--- src/rtl/mcycle_datapath.sv ---
// Iterative multiply/divide datapath for the MCycle unit.
// Operands are latched as magnitudes on Init, one shift-add (multiply) or
// restoring shift-subtract (divide) step runs per accepted Shift, and Write
// commits the sign-corrected accumulator to the result registers.
module mcycle_datapath #(
  parameter int width = 32
) (
  input  logic             CLK,
  input  logic             Reset,
  input  logic             Init,
  input  logic             Shift,
  input  logic             Write,
  input  logic             MCycleOp,
  input  logic             Signed,
  input  logic [width-1:0] Operand1,
  input  logic [width-1:0] Operand2,
  output logic [width-1:0] Result1,
  output logic [width-1:0] Result2,
  output logic             DivByZero,
  output logic             Ready
);

  localparam int             CW    = $clog2(width + 1);
  localparam logic [CW-1:0]  STEPS = CW'(width);

  typedef enum logic {
    OP_MUL = 1'b0,
    OP_DIV = 1'b1
  } op_e;

  // Latched operation context
  op_e              op_q;
  logic             neg_res;
  logic             neg_rem;
  logic             div_zero;
  logic [width-1:0] opnd;          // multiplicand (mul) or divisor (div) magnitude
  logic [width-1:0] dividend_raw;  // original dividend for the divide-by-zero result

  // Accumulator: {hi, lo} = product (mul) or {remainder, quotient} (div)
  logic [width-1:0] hi;
  logic [width-1:0] lo;
  logic [CW-1:0]    count;

  // Operand magnitudes at Init
  logic [width-1:0] op1_mag;
  logic [width-1:0] op2_mag;

  // Next accumulator value for one iteration step
  logic [width-1:0] hi_step;
  logic [width-1:0] lo_step;
  logic [width:0]   mul_sum;
  logic [width:0]   rem_shift;
  logic [width:0]   rem_diff;
  logic             rem_ge;

  // Sign-corrected commit values
  logic [2*width-1:0] prod_c;
  logic [width-1:0]   r1_next;
  logic [width-1:0]   r2_next;

  logic step_ok;

  assign Ready   = (count == STEPS);
  // Shifts after the final step (e.g. the controller's extra divide cycle) are ignored.
  assign step_ok = Shift && !Ready;

  assign op1_mag = (Signed && Operand1[width-1]) ? -Operand1 : Operand1;
  assign op2_mag = (Signed && Operand2[width-1]) ? -Operand2 : Operand2;

  // Combinational single-step datapath for both multiply and divide
  always_comb begin
    // NOTE: every always_comb output gets a default first so no path leaves it unassigned and infers a latch.
    hi_step   = hi;
    lo_step   = lo;
    mul_sum   = {1'b0, hi} + (lo[0] ? {1'b0, opnd} : '0);
    // The shifted remainder needs one extra bit: it can reach 2*divisor-1.
    rem_shift = {hi, lo[width-1]};
    rem_diff  = rem_shift - {1'b0, opnd};
    rem_ge    = (rem_shift >= {1'b0, opnd});
    if (op_q == OP_MUL) begin
      // Add-then-shift of {carry, hi, lo} right by one.
      hi_step = mul_sum[width:1];
      lo_step = {mul_sum[0], lo[width-1:1]};
    end else begin
      hi_step = rem_ge ? rem_diff[width-1:0] : rem_shift[width-1:0];
      lo_step = {lo[width-2:0], rem_ge};
    end
  end

  // Sign correction of the current accumulator for commit
  always_comb begin
    prod_c  = neg_res ? -{hi, lo} : {hi, lo};
    r1_next = prod_c[width-1:0];
    r2_next = prod_c[2*width-1:width];
    if (op_q == OP_DIV) begin
      if (div_zero) begin
        r1_next = '1;
        r2_next = dividend_raw;
      end else begin
        r1_next = neg_res ? -lo : lo;
        r2_next = neg_rem ? -hi : hi;
      end
    end
  end

  // Operand latch, accumulator and step counter
  always_ff @(posedge CLK) begin
    // NOTE: state registers use non-blocking assignments so every register samples pre-edge values.
    // NOTE: all state is reset here, including the accumulator, so an aborted op leaves nothing behind.
    if (!Reset) begin
      op_q         <= OP_MUL;
      neg_res      <= 1'b0;
      neg_rem      <= 1'b0;
      div_zero     <= 1'b0;
      opnd         <= '0;
      dividend_raw <= '0;
      hi           <= '0;
      lo           <= '0;
      count        <= '0;
    end else if (Init) begin
      op_q         <= op_e'(MCycleOp);
      neg_res      <= Signed && (Operand1[width-1] ^ Operand2[width-1]);
      neg_rem      <= Signed && Operand1[width-1];
      div_zero     <= MCycleOp && (Operand2 == '0);
      dividend_raw <= Operand1;
      hi           <= '0;
      count        <= '0;
      if (MCycleOp) begin
        lo   <= op1_mag;
        opnd <= op2_mag;
      end else begin
        lo   <= op2_mag;
        opnd <= op1_mag;
      end
    end else if (step_ok) begin
      hi    <= hi_step;
      lo    <= lo_step;
      count <= count + CW'(1);
    end
  end

  // Result registers, updated only on Write
  always_ff @(posedge CLK) begin
    if (!Reset) begin
      Result1   <= '0;
      Result2   <= '0;
      DivByZero <= 1'b0;
    end else if (Write) begin
      Result1   <= r1_next;
      Result2   <= r2_next;
      DivByZero <= div_zero;
    end
  end

endmodule

--- config.mk ---
export PLATFORM = asap7
export DESIGN_NAME = mcycle_datapath
export DESIGN_NICKNAME = d
export VERILOG_FILES = /design/src/rtl/mcycle_datapath.sv
export SDC_FILE = /design/constraint.sdc
export NUM_CORES = 1
export LEC_CHECK = 0
export BUFFER_PORTS_ARGS = -buffer_cell BUFx2_ASAP7_75t_R
export CORE_ASPECT_RATIO = 1.75
export CORE_MARGIN = 1
export CORE_UTILIZATION = 50
export CORNER = TC
export DETAILED_ROUTE_END_ITERATION = 6
export PLACE_DENSITY_LB_ADDON = 0.1
export SLEW_MARGIN = 20
export SYNTH_ARGS = -nofsm -noshare
export SYNTH_HDL_FRONTEND = slang
export SYNTH_SLANG_ARGS = --single-unit
--- constraint.sdc ---
# times in ps, capacitances in fF
create_clock -name CLK -period 1130 [get_ports CLK]
set_input_delay 113 -clock CLK [delete_from_list [all_inputs] [get_ports CLK]]
set_output_delay 113 -clock CLK [all_outputs]
set_load 1 [all_outputs]
# Word level (Yosys, flattened, before mapping)

Index checks and enable logic that the tools add are counted.

Equal/unequal tests: 1
Multiply operators: 0
Reduce and logical (&&, ||, !) cells: 9
Shift operators: 0
Bitwise operators: 2
Divide/modulo/power cells: 0
Add/sub/neg operators: 8
Multiplexer cells: 17
$lt $le $gt $ge: 1

Operators with widths:

| kind                | count |
|---|---|
| $mux 32             | 16 |
| $neg 32->32         | 4 |
| $mux 64             | 1 |
| $neg 64->64         | 1 |
| $add 32x32->33      | 1 |
| $ge 33x32->1        | 1 |
| $logic_not 32->1    | 1 |
| $sub 32x32->32      | 1 |
| $add 6x1->6 const B | 1 |
| $eq 6x6->1 const B  | 1 |
| $logic_and 1x1->1   | 5 |
| $reduce_bool 2->1   | 1 |
| $reduce_or 2->1     | 1 |
| $logic_not 1->1     | 1 |
| $not 1->1           | 1 |
| $xor 1x1->1         | 1 |

Register bits: 203
Word-level logic and storage cells: 50
Output and inout port bits: 66
Latch bits: 0
ROM bits: 0
Memories: 0
Bits in writable memories: 0

# Logic depth before layout (Yosys ltp)

Gate-level depths: netlist (run 1).

Depth after elaboration: 5
Gate-level depth with buffers: 15
Mapped depth without buffers: 12

# Least setup slack after synthesis (run 1)

OpenSTA, ideal clock, no wires.

Kind: register -> register
Start point: register lo[0]
End point: register hi[27]
Cell stages (with the launch flop): 16
Library setup time: 6.2 ps
Setup slack: 551.3 ps
Arrival: 572.6 ps
Cells stage by stage: DFFHQNx1 BUFx2 BUFx2 BUFx2 BUFx2 OR3x1 FAx1 AND3x1 AOI22x1 AO31x2 AO211x2 OA21x2 OR5x1 AND5x1 OR3x1 AO22x1

Longest elaborated chain between the ends: 3

RTL lines:

| what                   | RTL line | source |
|---|---|---|
| start, declared        | 41       | `logic [width-1:0] lo;` |
| start signal, assigned | 129      | `lo <= op1_mag;` |
| start signal, assigned | 132      | `lo <= op2_mag;` |
| start signal, assigned | 137      | `lo <= lo_step;` |
| $mux 32                | 75       | `mul_sum = {1'b0, hi} + (lo[0] ? {1'b0, opnd} : '0);` |
| $add 32x32->33         | 75       |  |
| $mux 32                | 80       | `if (op_q == OP_MUL) begin` |
| end signal, assigned   | 136      | `hi <= hi_step;` |
| end, declared          | 40       | `logic [width-1:0] hi;` |

No other way between the ends.
A chain may end at the register's enable or synchronous reset.

# Worst setup path after layout (run 1)

Start point: register hi[8]
End point: register lo[0]

Longest elaborated chain between the ends: 4

RTL lines:

| what         | RTL line | source |
|---|---|---|
| $ge 33x32->1 | 79       | `rem_ge = (rem_shift >= {1'b0, opnd});` |
| $mux 32      | 80       |  |
| $mux 32      | 135      | `end else if (step_ok) begin` |
| $mux 32      | 120      | `end else if (Init) begin` |

No other way between the ends. The select of a mux whose other input is x is not followed.

==> key figures, run 1 <==
Outcome
  • Result of the run: finished clean

Clock network
  • Clock tree buffer depth: 3
  • Cts hold-fix bufs: 0
  • H-tree depth: 1
  • Clk Latency, worst-skew pair: 83 ps
  • CTS tree: built
  • Post-CTS Setup Inserts: 0
  • PostCTS Resize Cnt: 0
  • Clk sink count: around 200
  • Root Buffer: BUFx8
  • CTS clock-pin slew for the worst setup and hold paths: 20 ps
  • CTS buffer count: 13

Setup path
  • Slowest cell delay on critical path: 113 ps
  • Max FO, Critical Path: 27
  • CP Launch Type: flip-flop
  • CP top delay family: compound AO/OA/AOI/OAI gates
  • FF-to-FF setup slack: 571 ps
  • Crit path arrival time: 634 ps
  • Cell Chain, Critical Path: INVx1 > AO22x1 > AO32x1 > AO221x1 > AO221x1 > AOI21x1 > OAI21x1 > BUFx3 > OA211x2 > OR3x1 > OA211x2
  • Critical path required time: 1205 ps
  • Bufs and invs on worst path: 2
  • Worst Setup Path Type: reg -> reg
  • Crit. End Element: flip-flop
  • Slowest cell on the critical path: DFFHQNx1

Yosys
  • XOR/XNOR share of the synthesized area: 15.0%
  • Post-synthesis adder-cell area fraction: ~1.3%
  • #FFs+latches synth: approximately 200
  • Synthesis Warnings: 1
  • Synth top area share: a little over 20%
  • Largest family of logic cells by synthesized area: compound AO/OA/AOI/OAI gates
  • Simple-gate share of the synthesized area: 24.6%
  • Post-synthesis async set-or-reset flop share: 0%
  • Yosys top cell by area: DFFHQNx1
  • Post-synthesis sequential area ratio: 20.4%
  • Mapped Nets: 2540
  • Post-Syn Area: 290 µm²
  • Synth cell types: 40
  • Mean Syn Cell Area: 0.118 µm²
  • Compound-Gate Fraction of Synth Area: 30.7%
  • Ys flop type: DFFHQNx1
  • Ranking of synthesized cells by area: DFFHQNx1 (20%), XNOR2x2 (13%), OA211x2 (6.9%), AO21x1 (6.6%), OA21x2 (5.8%)
  • Cells after synthesis: ~2500

Routing
  • Detail Route Antenna Nets: 0
  • Drt via density: a little under 9
  • Drt first pass iters: 4
  • Uppermost layer routed: M5
  • Total wire length: between 9000 and 10000 µm
  • M4 wire len: slightly above 600 µm
  • M3 wire length: around 5000 µm
  • Vias after detailed routing: between 20000 and 25000
  • Starting DRT DRC Count: roughly 600
  • DR WL/cell: ~3.4 µm
  • DRC: 0
  • M2 wire length: 2840 µm

Pwr
  • PwrDens: about 2400 mW/mm²
  • Pleak: 266 nW
  • VDD IR max: 1180 µV

Layout
  • P&R area growth vs syn: 3.67%
  • Layout net count: 2510
  • Fin util: 52.5%
  • Commonest non-fill, non-tap cell in the layout: XNOR2x2
  • Layout cell share with drive strength beyond 1: 44.7%
  • Most frequent cells in the layout: XNOR2x2 (238), AO21x1 (220), DFFHQNx1 (199)
  • ANT cells: 0
  • Multi-input logic area: 208 µm²
  • FF+latch area: 59.3 µm²
  • Fill cell count: around 3200

Floorplan
  • Num rows: 117
  • Die W: 20.2 µm
  • Starting density of the core: 50.7%
  • Core Region: 573 µm²
  • Area of the die: 685 µm²
  • Die height: 33.9 µm
  • I/O Pins: 137

Placement
  • Global placement routability congestion: 0.618
  • IO buf count: between 100 and 150
  • Post-DP HPWL: 7000 µm

Timing
  • Setup tns final: 0 ps
  • Fmax: about 1800 MHz
  • Setup-failing EPs final: 0
  • Final Hold Viols: 0
  • Worst-margin pin slew: 222 ps
  • Min cycle time layout: 559 ps
  • RSZ-0062 raised after global routing: false
  • Final Max Slew Viols: 0
  • Period utilization: 49.5%
  • Worst Clk Skew: about 7.3 ps
  • Slew Limit Headroom: a little under a third

Global routing
  • Pin count of the biggest net entering global routing: 87
  • Grt ovf: 0
  • Number of global-route vias before repair: 21102
  • All-Layer GR Usage: between 10% and 20%
  • First-pass GRT wire length: 12800 µm

Run
  • Max_cap viols: 0

Min path
  • Worst Hold Class: reg -> reg
[cell type report]
cell class	count	area share, %
multi-input combinational	1867	69.1
sequential	203	19.7
timing repair buffer	160	4.36
inverter	192	2.80
tap	234	2.27
clock buffer	20	1.71
clock inverter	1	0.136
[stage by stage]
step                worst slack, ps  std cells  hold slack [ps]  power, W  area, µm²
floorplan                       551       2467             61.9  0.000506        290
detailed placement              568       2651             65.1  0.000554        294
finish                          571       2677             65.6  0.000732        301
global placement                573       2651             65.3  0.000553        294
CTS                             571       2672             62.5  0.000727        300
global route                    555       2677             62.8  0.000746        301
[power by group]
part	switching, W	leakage, nW	internal [W]
logic	0.000144	211	0.000150
registers	0.0000270	46.0	0.000231
clock network	0.0000835	8.12	0.0000962
total	0.000254	266	0.000478
[kinds of logic (layout without fill, tap and decap cells)]
group	after synthesis	in the layout
adder cells (fa/ha/maj)	27	27
XOR/XNOR	272	272
AO/OA/AOI/OAI	784	784
AND/OR/NAND/NOR	784	784
buffers and inverters	397	373
flip-flops	203	203
[synthesized netlist by cell type, types with 44 or more instances]
library cell and count:
AND2x2 172, AND3x1 79, AND4x1 53, AO21x1 220, BUFx2 205, DFFHQNx1 203
INVx1 192, NAND2x1 174, NOR2x1 105, OA211x2 173, OA21x2 164, OAI21x1 44
OR2x2 60, OR3x1 76, XNOR2x2 238
[tightest hold or removal path: stages, from the launching register on]
cell and delay, ps:
DFFHQNx1 54, NAND2x1 10, AND4x1 17
[final timing paths]
kind | startpoint | endpoint | depth (start not counted)
worst max-delay path | hi[8] | lo[0] | 11
worst min-delay path | Result2[23] | Result2[23] | 2
worst max register to register | hi[8] | lo[0] | 11
worst min register to register | Result2[23] | Result2[23] | 2
[flip-flops by register name (all words and copies together), names as in the netlist]
| name | flops |
|---|---|
| Result1 | 32 |
| Result2 | 32 |
| dividend_raw | 32 |
| hi | 32 |
| lo | 32 |
| opnd | 32 |
| count | 6 |
| DivByZero | 1 |
| div_zero | 1 |
| neg_rem | 1 |
| neg_res | 1 |
| op_q | 1 |
[per-layer routing]
layer	GRT usage [%]	vias to the layer above
M7	0	-
M6	0	0
M5	6.18	0
M4	1.77	228
M3	36.5	1491
M2	28.7	13438
M1	-	8585
Note: power is estimated with default switching activity, not from simulation.
==> run 2, diff against run 1 <==
- ABC_AREA: default -> 1
- clock period: 1130 -> 470 ps (I/O delays scaled with it)
==> run 2 against run 1 <==
Synthesized cell count grew 22%. Die area up 13%. Synthesized area increased by 14%. Via count is 13% higher. Sequential share of layout area is 2.8 points lower. Non-clock buffer count increased by 89. Combinational power rose to 2.8 times the previous value. Register-to-register slack worse by 540 ps. Critical path depth grew 1. Largest cell class unchanged. First-iteration DRC count decreased by 46%. Clock skew grew 1.7 ps.
==> key figures, run 2 <==
Setup path
  • Slowest cell delay on critical path: about 83 ps
  • Max FO, Critical Path: 49
  • Worst Setup Path Type: reg -> reg
  • Cell Chain, Critical Path: XOR2x2 > NOR2x2 > NAND2x1 > NOR2x1 > NAND2x1 > OAI21x1 > AOI21x1 > NAND2x2 > BUFx10 > NAND3x1 > AOI21x1 > AOI21x1
  • Critical path required time: between 500 and 600 ps
  • CP top delay family: simple AND/OR/NAND/NOR gates
  • Slowest cell on the critical path: DFFHQNx1
  • CP Launch Type: flip-flop
  • Crit. End Element: flip-flop
  • Critical path's most frequent cell: AOI21x1
  • Bufs and invs on worst path: 1
  • Crit path arrival time: ~510 ps

Floorplan
  • Die W: between 20 and 25 µm
  • Num rows: 125
  • Starting density of the core: 50.7%
  • Core Region: ~650 µm²
  • I/O Pins: 137
  • Area of the die: 774 µm²
  • Die height: approximately 36 µm

Layout
  • ANT cells: 0
  • Layout cell share with drive strength beyond 1: about a quarter
  • Commonest non-fill, non-tap cell in the layout: INVx1
  • Fin area: about 350 µm²
  • Multi-input logic area: about 240 µm²
  • Most frequent cells in the layout: INVx1 (412), AOI21x1 (325), NOR2x1 (305)
  • Layout net count: 3186
  • FF+latch area: 59.3 µm²
  • P&R area growth vs syn: 5.87%
  • Fill cell count: a little under 4000

Clock network
  • Post-CTS Setup Inserts: 0
  • PostCTS Resize Cnt: 0
  • CTS buffer count: 14
  • CTS clock-pin slew for the worst setup and hold paths: slightly below 20 ps
  • H-tree depth: 1
  • Clk Latency, worst-skew pair: 88 ps
  • Clk sink count: 203
  • Root Buffer: BUFx8
  • Clock tree buffer depth: 3
  • CTS tree: built

Yosys
  • Count leader, synth: INVx1
  • Synth cell types: 44
  • Commonest cells post-synth: INVx1 (418), AOI21x1 (325), NOR2x1 (305)
  • Cells after synthesis: 3017
  • Mean Syn Cell Area: 0.110 µm²
  • #FFs+latches synth: 203
  • Ranking of synthesized cells by area: DFFHQNx1 (18%), AOI21x1 (11%), NOR2x1 (8.0%), NAND2x1 (7.5%), OAI21x1 (7.4%)
  • Ys flop type: DFFHQNx1
  • Post-Syn Area: 332 µm²
  • Mapped Nets: 3090
  • Yosys top cell by area: DFFHQNx1
  • Synth top area share: between 10% and 20%
  • Post-synthesis async set-or-reset flop share: 0%
  • Synthesis Warnings: 1
  • Post-synthesis sequential area ratio: 17.9%

Routing
  • Drt via density: 7.97
  • Detail Route Antenna Nets: 0
  • M2 wire length: 3210 µm
  • M3 wire length: roughly 5800 µm
  • Uppermost layer routed: M5
  • Starting DRT DRC Count: approximately 320
  • Total wire length: 10300 µm
  • DRC: 0
  • DR WL/cell: 3.06 µm
  • Drt first pass iters: 4
  • M4 wire len: 663 µm
  • Vias after detailed routing: 26880

Timing
  • Setup tns final: 0 ps
  • Min cycle time layout: 442 ps
  • Fmax: roughly 2300 MHz
  • RSZ-0062 raised after global routing: false
  • Final Max Slew Viols: 0
  • Worst setup margin: 27.7 ps
  • Slew Limit Headroom: 16.0%
  • Period utilization: roughly 94%
  • Worst-margin pin slew: 269 ps
  • Setup-failing EPs final: 0
  • Final Hold Viols: 0
  • Worst hold margin: 4.85 ps
  • Worst Clk Skew: 9.01 ps

Placement
  • Placed cell area: 342 µm²
  • Post-DP HPWL: 8490 µm
  • Place WS: 39.8 ps
  • IO buf count: between 100 and 150
  • Global placement routability congestion: 0.626

Min path
  • Worst Hold Class: in -> reg

Global routing
  • Pin count of the biggest net entering global routing: 69
  • Number of global-route vias before repair: roughly 25000
  • All-Layer GR Usage: 15.7%
  • Grt ovf: 0
  • First-pass GRT wire length: 14800 µm

Run
  • Max_cap viols: 0

Pwr
  • VDD IR max: 2460 µV
  • Total power: 0.00189 W
  • Pleak: 302 nW
  • PwrDens: 5390 mW/mm²

Outcome
  • Result of the run: finished clean
run 2: where the power goes:
group	switching (W)	internal [W]
Sequential	0.0000455	0.000554
Clock	0.000217	0.000243
Combinational	0.000501	0.000332
Total	0.000764	0.00113
run 2: layout make-up:
class,count,share of cell area [%]
Multi-Input combinational cell,2208,67.8
Sequential cell,203,16.9
Timing Repair Buffer,249,5.82
Inverter,437,5.57
Tap cell,250,2.08
Clock buffer,20,1.50
Clock inverter,4,0.312
run 2: final timing paths:
kind,startpoint,end,slack [ps],depth (start not counted)
max,hi[9],hi[27],28,12
min,Operand2[30],div_zero,5,3
max reg2reg,hi[9],hi[27],28,12
min reg2reg,Result1[29],Result1[29],60,1
run 2: metal layers:
metal | up-vias | global-route usage, %
M1 | 10057 | -
M4 | 253 | 1.48
M5 | 0 | 6.28
M6 | 0 | 0
M7 | - | 0
M3 | 1573 | 37.8
M2 | 14997 | 29.6
run 2: tightest hold or removal path: cells and delay by family:
family / cells / cell delay (ps)
simple gates: 1 / 26
buf+inv: 1 / 19
compound gates: 1 / 10
run 2: cell families after synthesis:
| group | after synthesis | synth area share, % |
|---|---|---|
| buf+inv | 606 | 10.3 |
| fa+ha+maj | 4 | 0.202 |
| simple gates | 933 | 26.3 |
| xor+xnor | 194 | 9.39 |
| flops | 203 | 17.9 |
| compound gates | 1077 | 35.9 |
run 2: repair_timing:
action / 4_1_cts / 5_1_grt
endpoints found under the hold margin: 32 / 1
hold buffers: 32 / 1
endpoints found under the setup margin: 0 / 0
run 2: metrics by stage:
stage                     cells  utilization, %
after floorplan            3017               -
after global placement     3313            52.2
after CTS                  3369            53.6
after global routing       3371            53.6
after detailed placement   3313            52.2
final                      3371            53.6
==> run 3, diff against run 2 <==
- BUFFER_PORTS_ARGS: -buffer_cell BUFx2_ASAP7_75t_R -> -buffer_cell BUFx4_ASAP7_75t_R
==> run 3 against run 2 <==
First-iteration DRC count rose by 9.3%. Critical path depth rose by 1. Worst setup slack improved by 11 ps. Clock power fell by 2%. Total power rose by 0.14%. Utilization rose by 0.36 points. Combinational power rose by 1%. Global-route usage fell by 0.087 points. Via count fell by 1.2%. Maximum frequency rose by 2.6%. Non-clock buffer count fell by 10.
==> key figures, run 3 (same netlist as run 2, synthesis figures left out) <==
Outcome
  • Result of the run: finished clean

Setup path
  • CP top delay family: simple AND/OR/NAND/NOR gates
  • Worst Setup Path Type: reg -> reg
  • Cell Chain, Critical Path: BUFx6f > NOR2x1 > XOR2x2 > INVx1 > NOR2x1 > NAND2x1 > NOR2x1 > AND3x1 > AND2x2 > INVx1 > AOI21x1 > OAI21x1 > AOI21x1
  • Slowest cell on the critical path: DFFHQNx2
  • CP Launch Type: flip-flop
  • Critical path required time: 540 ps
  • Crit. End Element: flip-flop
  • Crit path arrival time: 501 ps
  • Max FO, Critical Path: 35
  • Critical path's most frequent cell: NOR2x1
  • Bufs and invs on worst path: 3
  • Slowest cell delay on critical path: 78 ps

Floorplan
  • Area of the die: 774 µm²
  • I/O Pins: 137
  • Die height: around 36 µm
  • Starting density of the core: 50.7%
  • Num rows: 125
  • Die W: 21.5 µm
  • Core Region: 654 µm²

Layout
  • Most frequent cells in the layout: INVx1 (412), AOI21x1 (325), NOR2x1 (305)
  • Commonest non-fill, non-tap cell in the layout: INVx1
  • P&R area growth vs syn: 6.58%
  • Fill cell count: 3720
  • Layout cell share with drive strength beyond 1: 26.5%
  • ANT cells: 0
  • Layout net count: 3176
  • Fin area: about 350 µm²
  • Fin util: a little over half

Routing
  • Drt first pass iters: 4
  • DRC: 0
  • Starting DRT DRC Count: 351
  • DR WL/cell: 3.04 µm
  • Vias after detailed routing: approximately 27000
  • Total wire length: 10200 µm
  • Drt via density: 7.90
  • Detail Route Antenna Nets: 0

Timing
  • Setup tns final: 0 ps
  • Worst hold margin: 7.30 ps
  • Final Max Slew Viols: 0
  • Final Hold Viols: 0
  • Slew Limit Headroom: between 20% and 30%
  • Worst Clk Skew: 8.30 ps
  • Setup-failing EPs final: 0
  • RSZ-0062 raised after global routing: false
  • Fmax: 2320 MHz
  • Min cycle time layout: 431 ps
  • Worst-margin pin slew: 225 ps
  • Period utilization: 91.7%

Clock network
  • Post-CTS Setup Inserts: 0
  • Clk Latency, worst-skew pair: 86 ps
  • CTS clock-pin slew for the worst setup and hold paths: 17 ps
  • Clk sink count: around 200
  • CTS tree: built
  • Root Buffer: BUFx8
  • Clock tree buffer depth: 3
  • CTS buffer count: 14
  • H-tree depth: 1

Pwr
  • Pleak: roughly 310 nW
  • VDD IR max: 2910 µV
  • Switching pwr: about 0.00077 W
  • Logic pwr share: 44.6%
  • Part of the power in registers: 31.7%
  • PwrDens: 5360 mW/mm²
  • Total power: 0.00190 W
  • Clock share of power: between 20% and 30%
  • Sw Share: 40.5%
  • Pint: 0.00113 W

Global routing
  • Number of global-route vias before repair: 24758
  • First-pass GRT wire length: 14700 µm
  • Pin count of the biggest net entering global routing: 91
  • Grt ovf: 0
  • All-Layer GR Usage: between 10% and 20%

Placement
  • Placed cell area: 345 µm²
  • Post-DP HPWL: around 8500 µm
  • IO buf count: 136
  • Global placement routability congestion: 0.660

Min path
  • Worst Hold Class: in -> reg

Run
  • Max_cap viols: 0
## run 3: path summary, 6_finish.rpt
check | from | endpoint | cells after the start | slack (ps)
worst max-delay path | lo[0] | hi[24] | 13 | 39
worst max register to register | lo[0] | hi[24] | 13 | 39
worst min-delay path | Shift | count[1] | 3 | 7
worst min register to register | Result1[18] | Result1[18] | 1 | 61
## run 3: area by class of cell
cell class,count,area (µm²),share of cell area [%]
tap,250,7.29,2.06
inverter,437,19.6,5.53
clock buffer,18,4.90,1.39
clock inverter,6,1.12,0.318
multi-input combinational,2208,238,67.4
sequential,203,59.3,16.8
timing repair buffer,239,23.1,6.54
## run 3: tightest hold or removal path, cell delays in order
cell and delay (ps):
BUFx4 23, AO21x1 20, AND3x1 16
## run 3: per-layer routing
metal / routed length [µm] / global-route usage, % / up-vias
M1: - / - / 10037
M2: 3120 / 28.9 / 14647
M3: 5600 / 36.4 / 1564
M4: 655 / 1.56 / 306
M5: 838 / 8.23 / 2
M6: 0 / 0 / 2
M7: 9 / 0.114 / -
## run 3: metrics by stage
step / setup WS (ps) / std cells
2_1_floorplan: 80.8 / 3017
3_3_place_gp: 44.7 / 3305
3_5_place_dp: 42.3 / 3305
4_1_cts: 42.8 / 3360
5_1_grt: 28.5 / 3361
6_report: 38.9 / 3361
## run 3: power by group through the flow
| stage | logic [W] | registers [W] | clock network [W] |
|---|---|---|---|
| after detailed placement | 0.000830 | 0.000616 | 0 |
| after floorplan | 0.000708 | 0.000596 | 0 |
| after CTS | 0.000837 | 0.000600 | 0.000450 |
| after global placement | 0.000826 | 0.000616 | 0 |
| after global routing | 0.000871 | 0.000601 | 0.000465 |
| final | 0.000845 | 0.000600 | 0.000450 |
## run 3: what timing repair did
| action | CTS | global route |
|---|---|---|
| hold endpoints to repair | 31 | 1 |
| resized for setup | 0 | 0 |
| hold buffers | 31 | 1 |
